===== src/rtl/game_sequencer.sv =====
// Play controller for the game plate: turns button pulses and a gravity
// timer into a strictly serialised opcode stream, follows each landing with
// Commit/Check/New, and keeps the cleared-line total and game-over status.

package game_sequencer_pkg;
    typedef enum logic [2:0] {
        eNop       = 3'd0,
        eNew       = 3'd1,
        eMoveLeft  = 3'd2,
        eMoveRight = 3'd3,
        eMoveDown  = 3'd4,
        eRotate    = 3'd5,
        eCommit    = 3'd6,
        eCheck     = 3'd7
    } opcode_e;
endpackage

module game_sequencer
    import game_sequencer_pkg::*;
#(
    parameter int height_p         = 32,
    parameter int gravity_period_p = 50000000,
    parameter int gap_p            = 2
) (
    input  logic                        clk_i,
    input  logic                        reset_n_i,
    input  logic                        start_i,
    input  logic                        pause_i,
    input  logic                        btn_left_i,
    input  logic                        btn_right_i,
    input  logic                        btn_rotate_i,
    input  logic                        btn_drop_i,
    output opcode_e                     opcode_o,
    output logic                        opcode_v_o,
    input  logic                        done_i,
    input  logic                        land_i,
    input  logic                        lose_i,
    input  logic [$clog2(height_p)-1:0] lines_i,
    input  logic                        lines_v_i,
    output logic [15:0]                 lines_total_o,
    output logic                        playing_o,
    output logic                        game_over_o
);

    localparam int lines_w_lp = $clog2(height_p);
    localparam int grav_w_lp  = $clog2(gravity_period_p);
    localparam int gap_w_lp   = $clog2(gap_p + 1);

    localparam logic [grav_w_lp-1:0] grav_last_lp = grav_w_lp'(gravity_period_p - 1);
    localparam logic [gap_w_lp-1:0]  gap_last_lp  = gap_w_lp'(gap_p - 1);

    localparam logic [2:0] st_idle  = 3'd0;
    localparam logic [2:0] st_issue = 3'd1;
    localparam logic [2:0] st_wait  = 3'd2;
    localparam logic [2:0] st_gap   = 3'd3;
    localparam logic [2:0] st_play  = 3'd4;
    localparam logic [2:0] st_over  = 3'd5;

    logic [2:0]           state_r;
    opcode_e              op_r;
    logic                 opcode_v_r;
    logic                 playing_r;
    logic                 game_over_r;
    logic                 land_r;
    logic                 from_drop_r;
    logic [gap_w_lp-1:0]  gap_cnt_r;
    logic [grav_w_lp-1:0] grav_cnt_r;
    logic [15:0]          lines_total_r;
    logic                 pend_left_r;
    logic                 pend_right_r;
    logic                 pend_rot_r;
    logic                 pend_drop_r;
    logic                 pend_grav_r;

    logic [2:0]           state_n_s;
    opcode_e              op_n_s;
    logic                 from_drop_n_s;
    logic                 start_s;
    logic                 playing_s;
    logic                 grav_wrap_s;
    logic                 refire_drop_s;
    logic                 clr_left_s;
    logic                 clr_right_s;
    logic                 clr_rot_s;
    logic                 clr_drop_s;
    logic                 clr_grav_s;
    logic                 any_pend_s;
    logic [16:0]          lines_sum_s;

    assign opcode_o      = op_r;
    assign opcode_v_o    = opcode_v_r;
    assign lines_total_o = lines_total_r;
    assign playing_o     = playing_r;
    assign game_over_o   = game_over_r;

    assign playing_s   = (state_r != st_idle) && (state_r != st_over);
    assign any_pend_s  = pend_drop_r | pend_grav_r | pend_rot_r | pend_left_r | pend_right_r;
    assign grav_wrap_s = (state_r == st_play) && !pause_i && (grav_cnt_r == grav_last_lp);
    assign lines_sum_s = {1'b0, lines_total_r} + {{(17 - lines_w_lp){1'b0}}, lines_i};

    // Next-state decode: request arbitration in PLAY and post-op follow-up in GAP.
    always_comb begin
        state_n_s     = state_r;
        op_n_s        = op_r;
        from_drop_n_s = from_drop_r;
        start_s       = 1'b0;
        refire_drop_s = 1'b0;
        clr_left_s    = 1'b0;
        clr_right_s   = 1'b0;
        clr_rot_s     = 1'b0;
        clr_drop_s    = 1'b0;
        clr_grav_s    = 1'b0;
        case (state_r)
            st_idle, st_over: begin
                if (start_i) begin
                    start_s   = 1'b1;
                    state_n_s = st_issue;
                    op_n_s    = eNew;
                end else begin
                    state_n_s = state_r;
                end
            end
            st_play: begin
                if (!pause_i && any_pend_s) begin
                    state_n_s = st_issue;
                    if (pend_drop_r) begin
                        op_n_s        = eMoveDown;
                        clr_drop_s    = 1'b1;
                        from_drop_n_s = 1'b1;
                    end else if (pend_grav_r) begin
                        op_n_s        = eMoveDown;
                        clr_grav_s    = 1'b1;
                        from_drop_n_s = 1'b0;
                    end else if (pend_rot_r) begin
                        op_n_s    = eRotate;
                        clr_rot_s = 1'b1;
                    end else if (pend_left_r) begin
                        op_n_s     = eMoveLeft;
                        clr_left_s = 1'b1;
                    end else begin
                        op_n_s      = eMoveRight;
                        clr_right_s = 1'b1;
                    end
                end else begin
                    state_n_s = st_play;
                end
            end
            st_issue: begin
                state_n_s = st_wait;
            end
            st_wait: begin
                if (done_i) begin
                    state_n_s = st_gap;
                end else begin
                    state_n_s = st_wait;
                end
            end
            st_gap: begin
                if (gap_cnt_r == gap_last_lp) begin
                    if (lose_i) begin
                        state_n_s = st_over;
                    end else if (op_r == eNew) begin
                        state_n_s = st_play;
                    end else if ((op_r == eMoveDown) && land_r) begin
                        state_n_s  = st_issue;
                        op_n_s     = eCommit;
                        clr_drop_s = 1'b1;
                    end else if ((op_r == eMoveDown) && from_drop_r) begin
                        // Hard drop keeps stepping down until the tile lands.
                        refire_drop_s = 1'b1;
                        state_n_s     = st_play;
                    end else if (op_r == eCommit) begin
                        state_n_s = st_issue;
                        op_n_s    = eCheck;
                    end else if (op_r == eCheck) begin
                        state_n_s = st_issue;
                        op_n_s    = eNew;
                    end else begin
                        state_n_s = st_play;
                    end
                end else begin
                    state_n_s = st_gap;
                end
            end
            default: begin
                state_n_s = st_idle;
            end
        endcase
    end

    // Control registers: state, opcode, one-cycle valid and status outputs.
    always_ff @(posedge clk_i or negedge reset_n_i) begin
        if (!reset_n_i) begin
            state_r     <= st_idle;
            op_r        <= eNop;
            opcode_v_r  <= 1'b0;
            playing_r   <= 1'b0;
            game_over_r <= 1'b0;
            land_r      <= 1'b0;
            from_drop_r <= 1'b0;
            gap_cnt_r   <= '0;
        end else begin
            state_r     <= state_n_s;
            op_r        <= op_n_s;
            opcode_v_r  <= (state_n_s == st_issue);
            playing_r   <= (state_n_s != st_idle) && (state_n_s != st_over);
            game_over_r <= (state_n_s == st_over);
            from_drop_r <= from_drop_n_s;
            if ((state_r == st_issue) && (op_r == eMoveDown)) begin
                land_r <= land_i;
            end
            if (state_r == st_wait) begin
                gap_cnt_r <= '0;
            end else if (state_r == st_gap) begin
                gap_cnt_r <= gap_cnt_r + gap_w_lp'(1);
            end
        end
    end

    // Sticky request flags: a new pulse wins over a same-cycle clear.
    always_ff @(posedge clk_i or negedge reset_n_i) begin
        if (!reset_n_i) begin
            pend_left_r  <= 1'b0;
            pend_right_r <= 1'b0;
            pend_rot_r   <= 1'b0;
            pend_drop_r  <= 1'b0;
            pend_grav_r  <= 1'b0;
        end else if (start_s) begin
            pend_left_r  <= 1'b0;
            pend_right_r <= 1'b0;
            pend_rot_r   <= 1'b0;
            pend_drop_r  <= 1'b0;
            pend_grav_r  <= 1'b0;
        end else begin
            pend_left_r  <= (pend_left_r  & ~clr_left_s)  | (btn_left_i   & playing_s);
            pend_right_r <= (pend_right_r & ~clr_right_s) | (btn_right_i  & playing_s);
            pend_rot_r   <= (pend_rot_r   & ~clr_rot_s)   | (btn_rotate_i & playing_s);
            pend_drop_r  <= (pend_drop_r  & ~clr_drop_s)  | (btn_drop_i   & playing_s) | refire_drop_s;
            pend_grav_r  <= (pend_grav_r  & ~clr_grav_s)  | grav_wrap_s;
        end
    end

    // Gravity timer: advances only in unpaused PLAY, restarts with each new tile.
    always_ff @(posedge clk_i or negedge reset_n_i) begin
        if (!reset_n_i) begin
            grav_cnt_r <= '0;
        end else if ((state_r == st_issue) && (op_r == eNew)) begin
            grav_cnt_r <= '0;
        end else if ((state_r == st_play) && !pause_i) begin
            grav_cnt_r <= grav_wrap_s ? '0 : grav_cnt_r + grav_w_lp'(1);
        end
    end

    // Cleared-line accumulator, saturating at all ones.
    always_ff @(posedge clk_i or negedge reset_n_i) begin
        if (!reset_n_i) begin
            lines_total_r <= 16'h0000;
        end else if (start_s) begin
            lines_total_r <= 16'h0000;
        end else if (lines_v_i) begin
            lines_total_r <= lines_sum_s[16] ? 16'hFFFF : lines_sum_s[15:0];
        end
    end

endmodule


===== config.mk =====
export PLATFORM = asap7
export DESIGN_NAME = game_sequencer
export DESIGN_NICKNAME = d
export VERILOG_FILES = /design/src/rtl/game_sequencer.sv
export SDC_FILE = /design/constraint.sdc
export NUM_CORES = 1
export LEC_CHECK = 0
export ABC_AREA = 0
export BUFFER_PORTS_ARGS = -buffer_cell BUFx3_ASAP7_75t_R
export CELL_PAD_IN_SITES_DETAIL_PLACEMENT = 2
export CELL_PAD_IN_SITES_GLOBAL_PLACEMENT = 2
export CORE_ASPECT_RATIO = 1.25
export CORE_MARGIN = 1.2
export CORE_UTILIZATION = 41
export CORNER = TC
export DETAILED_ROUTE_END_ITERATION = 10
export PLACE_DENSITY = 0.92
export SLEW_MARGIN = 15
export SYNTH_ARGS = -nofsm -noshare
export SYNTH_HDL_FRONTEND = slang
export SYNTH_SLANG_ARGS = --single-unit

===== constraint.sdc =====
# times in ps, capacitances in fF
create_clock -name clk_i -period 450 [get_ports clk_i]
set_clock_uncertainty 15 [all_clocks]
set_input_delay 22.5 -clock clk_i [delete_from_list [all_inputs] [get_ports clk_i]]
set_output_delay 22.5 -clock clk_i [all_outputs]
set_load 5 [all_outputs]

==> impl_metrics.toml, run 1 <==
[timing]
layout_min_cycle_time_ps = 385
slew_viol_final = 0
fin_setup_tns_ps = 0
finalHoldViolCount = 0
worstMarginPinSlew_ps = 212
rsz0062_at_grt = "no"
fmax_mhz = 2600
relSlewSlack = 0.337
fin_ws_ps = 65.4
fin_crit_sh = 0.855
finalSetupViolations = 0

[synth]
yosysWarnings = 1
synth_top_area_frac = 0.406
syn_inst = 401
syn-cell-area_um2 = 56.0
synth_common_cells = "DFFASRHQNx1, INVx1, OR3x1"
ys_ff_latch = 60
synth-async-reset-ratio = 1.00
synth_cell_type_count = 41
yosysTopAreaCell = "DFFASRHQNx1"
syn_avg_cell_area_um2 = 0.140
synth.most_common_cell = "DFFASRHQNx1"
synthFlopType = "DFFASRHQNx1"
synth_seq_area_share = 0.406
synth.area.top_cells = "DFFASRHQNx1, OR4x1, OA211x2"

[global_route]
grt_start_max_net_pins = 47
grt_pass1_wl_um = 2180
grtUsageTotal = 0.0835
grt_pass1_vias = 4360
grt_overflow_total = 0

[routing]
vias = 4299
via_per_inst = 6.96
postRouteAntennaNets = 0
drtIter0Drc = 95
drtPass1Iterations = 4
wire_per_inst_um = 2.17
drc_errors = 0
routed_wl_um = 1340

[layout]
seq_area_um2 = 22.7
layout-drive-gt1-share = 0.365
stdcell_area_um2 = 67.1
area_delta_synth_final_pct = 19.9
multi_input_area_um2 = 29.7
n_fill_cell = 883
diodes = 0
post-route-util = 0.510
final_nets = 537

[cts]
numCtsBuffers = 9
clk_pin_slew_ps = 20
insertion_delay_ps = 61
cts_tree = "done"
cts_resized = 0
root_buffer = "BUFx4"
clk_path_buf_depth = 2
cts_sinks = 60
cts_max_level = 3

[floorplan]
core_um2 = 132
dieArea_um2 = 199
die_w_um = 12.9
die_y_um = 15.5
num_io_pins = 39
row_count = 47
start_util = 0.426

[outcome]
status = "complete, no violations"

[power]
power_uw = 667
cellLeakagePower_nw = 49.1
power.density_nw_per_um2 = 9940
ir_worst_vdd_mv = 3.67

[placement]
pre_cts_ws_ps = 69.5
port_buffers = 38
place_area_um2 = 63.6
routabilityCongestion = 0.565
place_hpwl_um = 929

[worst_setup_path]
crit_type = "flop to flop"
worstPathRequired_ps = 490
critPathSlowestCell = "DFFASRHQNx1"
path_max_fanout = 15
critical_path.cell_chain = "INVx3 > OR4x1 > OR3x1 > OA21x2 > OA211x2 > AO21x2"
cpLargestDelayFamily = "simple AND/OR/NAND/NOR gates"
worstPathArrival_ps = 425
endpoint_kind = "flop"
crit_path_max_incr_delay_ps = 87
worstSetupStartpointType = "flop"
crit_buf_inv = 1

[job]
drv_cap = 0

[worst_hold_path]
hp-class = "input pin to flop"
## area by class of cell
class	count	share of cell area
Clock buffer	16	0.0267
Inverter	51	0.0348
Multi-Input combinational cell	274	0.443
Sequential cell	60	0.339
Tap cell	94	0.0408
Tie cell	60	0.0391
Timing Repair Buffer	63	0.0771
## kinds of logic after synthesis
logic type / Yosys count / share of synthesized area
buf+inv: 66 / 0.0625
xor+xnor: 17 / 0.0487
fa+ha+maj: 1 / 0.00365
flops: 60 / 0.406
compound gates: 103 / 0.218
simple gates: 153 / 0.260
other cells: 1 / 0.000781
## layer usage
layer,vias up,routed length [um],global-route usage
M4,34,79,0.0229
M6,0,0,0
M1,1611,-,-
M2,2463,495,0.173
M3,191,737,0.186
M5,0,29,0.0198
M7,-,0,0
## worst paths after layout
check	startpoint	end	slack (ps)	cells after the start
max	state_r[0]	grav_cnt_r[25]	65	6
max in group asynchronous	reset_n_i	lines_total_o[9]	325	5
max reg2reg	state_r[0]	grav_cnt_r[25]	65	6
min reg2reg	gap_cnt_r[1]	gap_cnt_r[1]	56	1
min in group asynchronous	reset_n_i	grav_cnt_r[1]	16	5
min	btn_drop_i	pend_drop_r	7	4
## through the flow
stage | instances | hold slack [ps]
final | 618 | 6.96
after global routing | 618 | 3.06
after CTS | 617 | 0.204
after detailed placement | 579 | 31.1
after global placement | 579 | 31.0
after floorplan | 460 | -13.7
## worst register-to-register path, delay by kind of cell (launching register included)
kind | cells | stage delay [ps]
DFF | 1 | 87
and+or+nand+nor | 2 | 131
AOI/OAI and AO/OA | 3 | 125
buffers and inverters | 1 | 22
## cells in the final DEF, fill, tap and decap left out, types with 17 or more instances in the layout
| master | n |
|---|---|
| TIEHIx1 | 60 |
| OR3x1 | 28 |
| AND3x1 | 17 |
| BUFx2 | 27 |
| OR4x1 | 26 |
| INVx1 | 45 |
| DFFASRHQNx1 | 60 |
| NAND2x1 | 18 |
| AO21x1 | 20 |
| OA211x2 | 22 |
| OA21x2 | 23 |
| AND2x2 | 27 |
| BUFx3 | 40 |
## sequential cells by signal (all words and copies together), names as in the netlist, 2 cells and up
signal,flops
grav_cnt_r,26
gap_cnt_r,2
state_r,3
opcode_o,3
lines_total_o,16
## what timing repair did
item | CTS | global route
setup buffers | 0 | 0
hold buffers | 22 | 1
hold endpoints to repair | 71 | 1
## power by group
| part | leakage, nW | total [mW] | switching, mW | internal [mW] |
|---|---|---|---|---|
| Clock | 2.20 | 0.126 | 0.0554 | 0.0703 |
| Combinational | 37.6 | 0.331 | 0.189 | 0.142 |
| Sequential | 9.31 | 0.210 | 0.0447 | 0.166 |
| Total | 49.1 | 0.667 | 0.289 | 0.378 |
No activity file was read; power rests on OpenSTA's default activity.
==> inputs of run 2 (changes only) <==
CORE_ASPECT_RATIO = 0.75   (was 1.25)
==> run 2 against run 1 <==
Effect of this change:
- final cell count is 4.0% lower
- register-to-register slack worse by 12 ps
- non-clock buffer count is 2 lower
- sequential share of layout area is 0.39 points higher
- fmax is 3.0% lower
- setup slack worse by 12 ps
- combinational power is 2% higher
- critical endpoint unchanged
==> impl_metrics.toml, run 2 (synthesis gave the netlist of run 1 again) <==
[timing]
slew_viol_final = 0
finalSetupViolations = 0
fmax_mhz = 2520
worstMarginPinSlew_ps = 246
finalHoldViolCount = 0
fin_setup_tns_ps = 0
relSlewSlack = 0.231
rsz0062_at_grt = "no"
fin_crit_sh = 0.881
layout_min_cycle_time_ps = 396

[layout]
area_delta_synth_final_pct = 18.5
final_nets = 535
largest_reg_flops = 26
diodes = 0
layout_common_cells = "DFFASRHQNx1, TIEHIx1, INVx1"
layout-drive-gt1-share = 0.361
n_fill_cell = 871
final_cells = 593
top_register = "grav_cnt_r"

[placement]
routabilityCongestion = 0.542
place_hpwl_um = 997
dp.cells = 556
port_buffers = 38

[cts]
cts_setup_buffers = 0
cts_resized = 0
root_buffer = "BUFx4"
numCtsBuffers = 9
hold_buffers = 22
cts_sinks = 60
cts_max_level = 3
cts_tree = "done"
clk_path_buf_depth = 2
insertion_delay_ps = 62
clk_pin_slew_ps = 22

[routing]
vias = 4468
m3_length_um = 764
via_per_inst = 7.53
wl_m2_um = 569
routed_wl_um = 1470
wire_per_inst_um = 2.48
drtPass1Iterations = 4
postRouteAntennaNets = 0
drtIter0Drc = 102
wl_m4_um = 99
drc_errors = 0

[power]
power.density_nw_per_um2 = 10200
ir_worst_vdd_mv = 2.65
cellLeakagePower_nw = 49.0

[floorplan]
row_count = 36
die_w_um = 15.9
start_util = 0.428
dieArea_um2 = 199
num_io_pins = 39
die_y_um = 12.5
core_um2 = 131

[worst_setup_path]
worstPathArrival_ps = 438
crit_path_max_incr_delay_ps = 91
worstPathRequired_ps = 492
cp.depth = 6
path_max_fanout = 15
crit_buf_inv = 1
rr_endpoint = "grav_cnt_r[25]"
reg2reg_depth = 6
r2r_start = "state_r[0]"
critical_path.cell_chain = "INVx3 > OR4x1 > OR3x1 > OA21x2 > OA211x2 > AO21x2"
worst-r2r-setup-slack_ps = 54
crit_type = "flop to flop"
worstSetupStartpointType = "flop"
critPathSlowestCell = "DFFASRHQNx1"
cpLargestDelayFamily = "simple AND/OR/NAND/NOR gates"
endpoint_kind = "flop"

[worst_hold_path]
hold_end = "pend_drop_r"
hold_depth = 4
min_from = "btn_drop_i"
hp-class = "input pin to flop"

[global_route]
grt_pass1_vias = 4382
grt_overflow_total = 0
grt_pass1_wl_um = 2370
grt_start_max_net_pins = 52
grtUsageTotal = 0.0937

[outcome]
status = "complete, no violations"

[job]
drv_cap = 0
-- run 2: cell count changes in the layout (fill, tap and decap cells not counted), sizes merged --
| cell | delta |
|---|---|
| BUF | -3 |
-- run 2: metrics by stage --
stage / hold slack [ps] / cell area (um2) / util / setup slack, ps / total power, mW
detailed placement: 31.4 / 62.9 / 0.481 / 64.8 / 0.535
floorplan: -13.7 / 58.6 / - / 99.1 / 0.476
CTS: 1.88 / 66.3 / 0.508 / 58.3 / 0.672
finish: 4.37 / 66.3 / 0.508 / 53.7 / 0.678
global route: 0.957 / 66.3 / 0.508 / 42.1 / 0.700
global placement: 31.1 / 62.9 / 0.481 / 72.6 / 0.526
-- run 2: worst max path at each step --
stage	start	endpoint	slack (ps)
2_1_floorplan	lines_total_o[0]	lines_total_o[4]	99
3_3_place_gp	state_r[0]	grav_cnt_r[25]	73
3_5_place_dp	state_r[0]	grav_cnt_r[25]	65
4_1_cts	state_r[0]	grav_cnt_r[25]	58
5_1_grt	state_r[0]	grav_cnt_r[25]	42
6_report	state_r[0]	grav_cnt_r[25]	54
-- run 2: power breakdown --
group	total (mW)	switching, mW	internal (mW)
clock	0.131	0.0574	0.0734
combinational	0.336	0.195	0.142
sequential	0.210	0.0448	0.166
-- run 2: worst reg2reg max path, stage by stage (launching register included) --
cell and delay [ps]:
DFFASRHQNx1 91, INVx3 24, OR4x1 75, OR3x1 59
OA21x2 48, OA211x2 54, AO21x2 26
-- run 2: metal layers --
layer / up-vias / GRT usage / share of wire
M2: 2622 / 0.203 / 0.39
M4: 46 / 0.0298 / 0.067
M5: 0 / 0.0192 / 0.026
M1: 1606 / - / -
M7: - / 0 / 0
M3: 194 / 0.202 / 0.52
M6: 0 / 0 / 0
-- run 2: layout make-up --
type,count,area (um2),area share
repair buffers,61,5.02,0.0756
flip-flops and latches,60,22.7,0.343
tie cells,60,2.62,0.0396
well taps,72,2.10,0.0316
clock buffers,15,1.82,0.0275
multi-input cells,274,29.7,0.448
inverters,51,2.33,0.0352
==> inputs of run 3 (changes only) <==
CORE_ASPECT_RATIO = 1.75   (was 0.75)
RECOVER_POWER = 100   (was default)
==> run 3 against run 2 <==
Effect of this change:
- via count shrank 3.7%
- non-clock buffer count is the same
- sequential power about the same
- setup slack got worse by 3.2 ps
- first-iteration DRC count decreased by 18%
==> impl_metrics.toml, run 3 (synthesis gave the netlist of run 1 again) <==
[power]
ir_worst_vdd_mv = 2.39
cellLeakagePower_nw = 47.8
power.density_nw_per_um2 = 9830

[placement]
port_buffers = 38
place_hpwl_um = 1030
place_area_um2 = 64.2
routabilityCongestion = 0.565

[timing]
finalHoldViolCount = 0
worstMarginPinSlew_ps = 268
fin_crit_sh = 0.888
fmax_mhz = 2500
rsz0062_at_grt = "no"
finalSetupViolations = 0
layout_min_cycle_time_ps = 399
hold_ws_ps = 4.10
relSlewSlack = 0.163
fin_setup_tns_ps = 0
slew_viol_final = 0

[floorplan]
die_y_um = 17.9
core_um2 = 132
die_w_um = 11.2
start_util = 0.423
dieArea_um2 = 201
row_count = 56
num_io_pins = 39

[worst_setup_path]
critPathSlowestCell = "DFFASRHQNx1"
path_max_fanout = 15
worstPathArrival_ps = 440
critical_path.cell_chain = "INVx1 > OR4x1 > OR3x1 > OA21x2 > OA211x2 > AO21x2"
endpoint_kind = "flop"
worstSetupStartpointType = "flop"
crit_type = "flop to flop"
crit_path_max_incr_delay_ps = 83
reg2reg_depth = 6
worstPathRequired_ps = 491

[layout]
largest_reg_flops = 26
n_fill_cell = 936
final_nets = 535
stdcell_area_um2 = 67.1
layout-drive-gt1-share = 0.351
area_delta_synth_final_pct = 19.9
layout_common_cells = "DFFASRHQNx1, TIEHIx1, INVx1"
multi_input_area_um2 = 29.7
diodes = 0
top_register = "grav_cnt_r"
seq_area_um2 = 22.7

[worst_hold_path]
hold_depth = 4
hp-class = "input pin to flop"

[cts]
insertion_delay_ps = 62
cts_sinks = 60
cts_setup_buffers = 0
hold_buffers = 20
numCtsBuffers = 9
clk_path_buf_depth = 2
root_buffer = "BUFx4"
cts_tree = "done"
clk_pin_slew_ps = 21
cts_max_level = 3

[global_route]
grt_overflow_total = 0
grt_use_m4 = 0.0168
grt_pass1_wl_um = 2230
grt_util_m2 = 0.157
grtUsagem3 = 0.208
top_usage_layer = "M3"
grtUsageTotal = 0.0856
grt_pass1_vias = 4413
grt_start_max_net_pins = 61

[routing]
postRouteAntennaNets = 0
via_per_inst = 6.79
wire_per_inst_um = 2.17
vias = 4302
drtPass1Iterations = 3
drtIter0Drc = 84
routed_wl_um = 1380
drc_errors = 0

[outcome]
status = "complete, no violations"

[job]
drv_cap = 0
[run 3: changes by cell type in the layout (fill, tap and decap cells not counted)]
cell / before / now
INVx1: 45 / 51
BUFx10: 2 / 0
INVx2: 5 / 0
INVx3: 1 / 3
BUFx2: 24 / 41
BUFx8: 2 / 4
BUFx3: 39 / 20
[run 3: area by class of cell]
class / instances / area share
Tie cell: 60 / 0.0391
Timing Repair Buffer: 61 / 0.0706
Inverter: 51 / 0.0332
Clock inverter: 3 / 0.00326
Multi-Input combinational cell: 274 / 0.442
Clock buffer: 13 / 0.0241
Tap cell: 112 / 0.0486
Sequential cell: 60 / 0.339
[run 3: routing by layer]
metal	wire (um)	vias up
M7	0	-
M6	0	0
M5	42	0
M4	69	35
M3	814	175
M2	449	2485
M1	-	1607
[run 3: path summary, 6_finish.rpt]
path | to | from | slack, ps
worst min-delay path | pend_rot_r | btn_rotate_i | 4
worst max-delay path | grav_cnt_r[25] | state_r[0] | 51
worst min register to register | gap_cnt_r[1] | gap_cnt_r[1] | 54
min in group asynchronous | game_over_o | reset_n_i | 58
worst max register to register | grav_cnt_r[25] | state_r[0] | 51
max in group asynchronous | grav_cnt_r[21] | reset_n_i | 305
[run 3: worst max-delay path, delay by kind of cell, from the launching register on]
family	cells	cell delay (ps)
and+or+nand+nor	2	133
AOI/OAI and AO/OA	3	124
DFF	1	83
buffers and inverters	1	34
[run 3: power breakdown]
group | switching, mW | leakage, nW | internal (mW) | total, mW
registers | 0.0421 | 9.31 | 0.166 | 0.208
clock network | 0.0581 | 2.26 | 0.0679 | 0.126
logic | 0.190 | 36.2 | 0.136 | 0.326
[run 3: metrics by stage]
step	total power [mW]	util	setup slack, ps	std cells
after detailed placement	0.537	0.485	65.5	597
after CTS	0.669	0.511	61.9	633
final	0.660	0.508	50.5	634
after global placement	0.528	0.485	78.8	597
after floorplan	0.476	-	99.1	460
after global routing	0.685	0.508	41.0	634
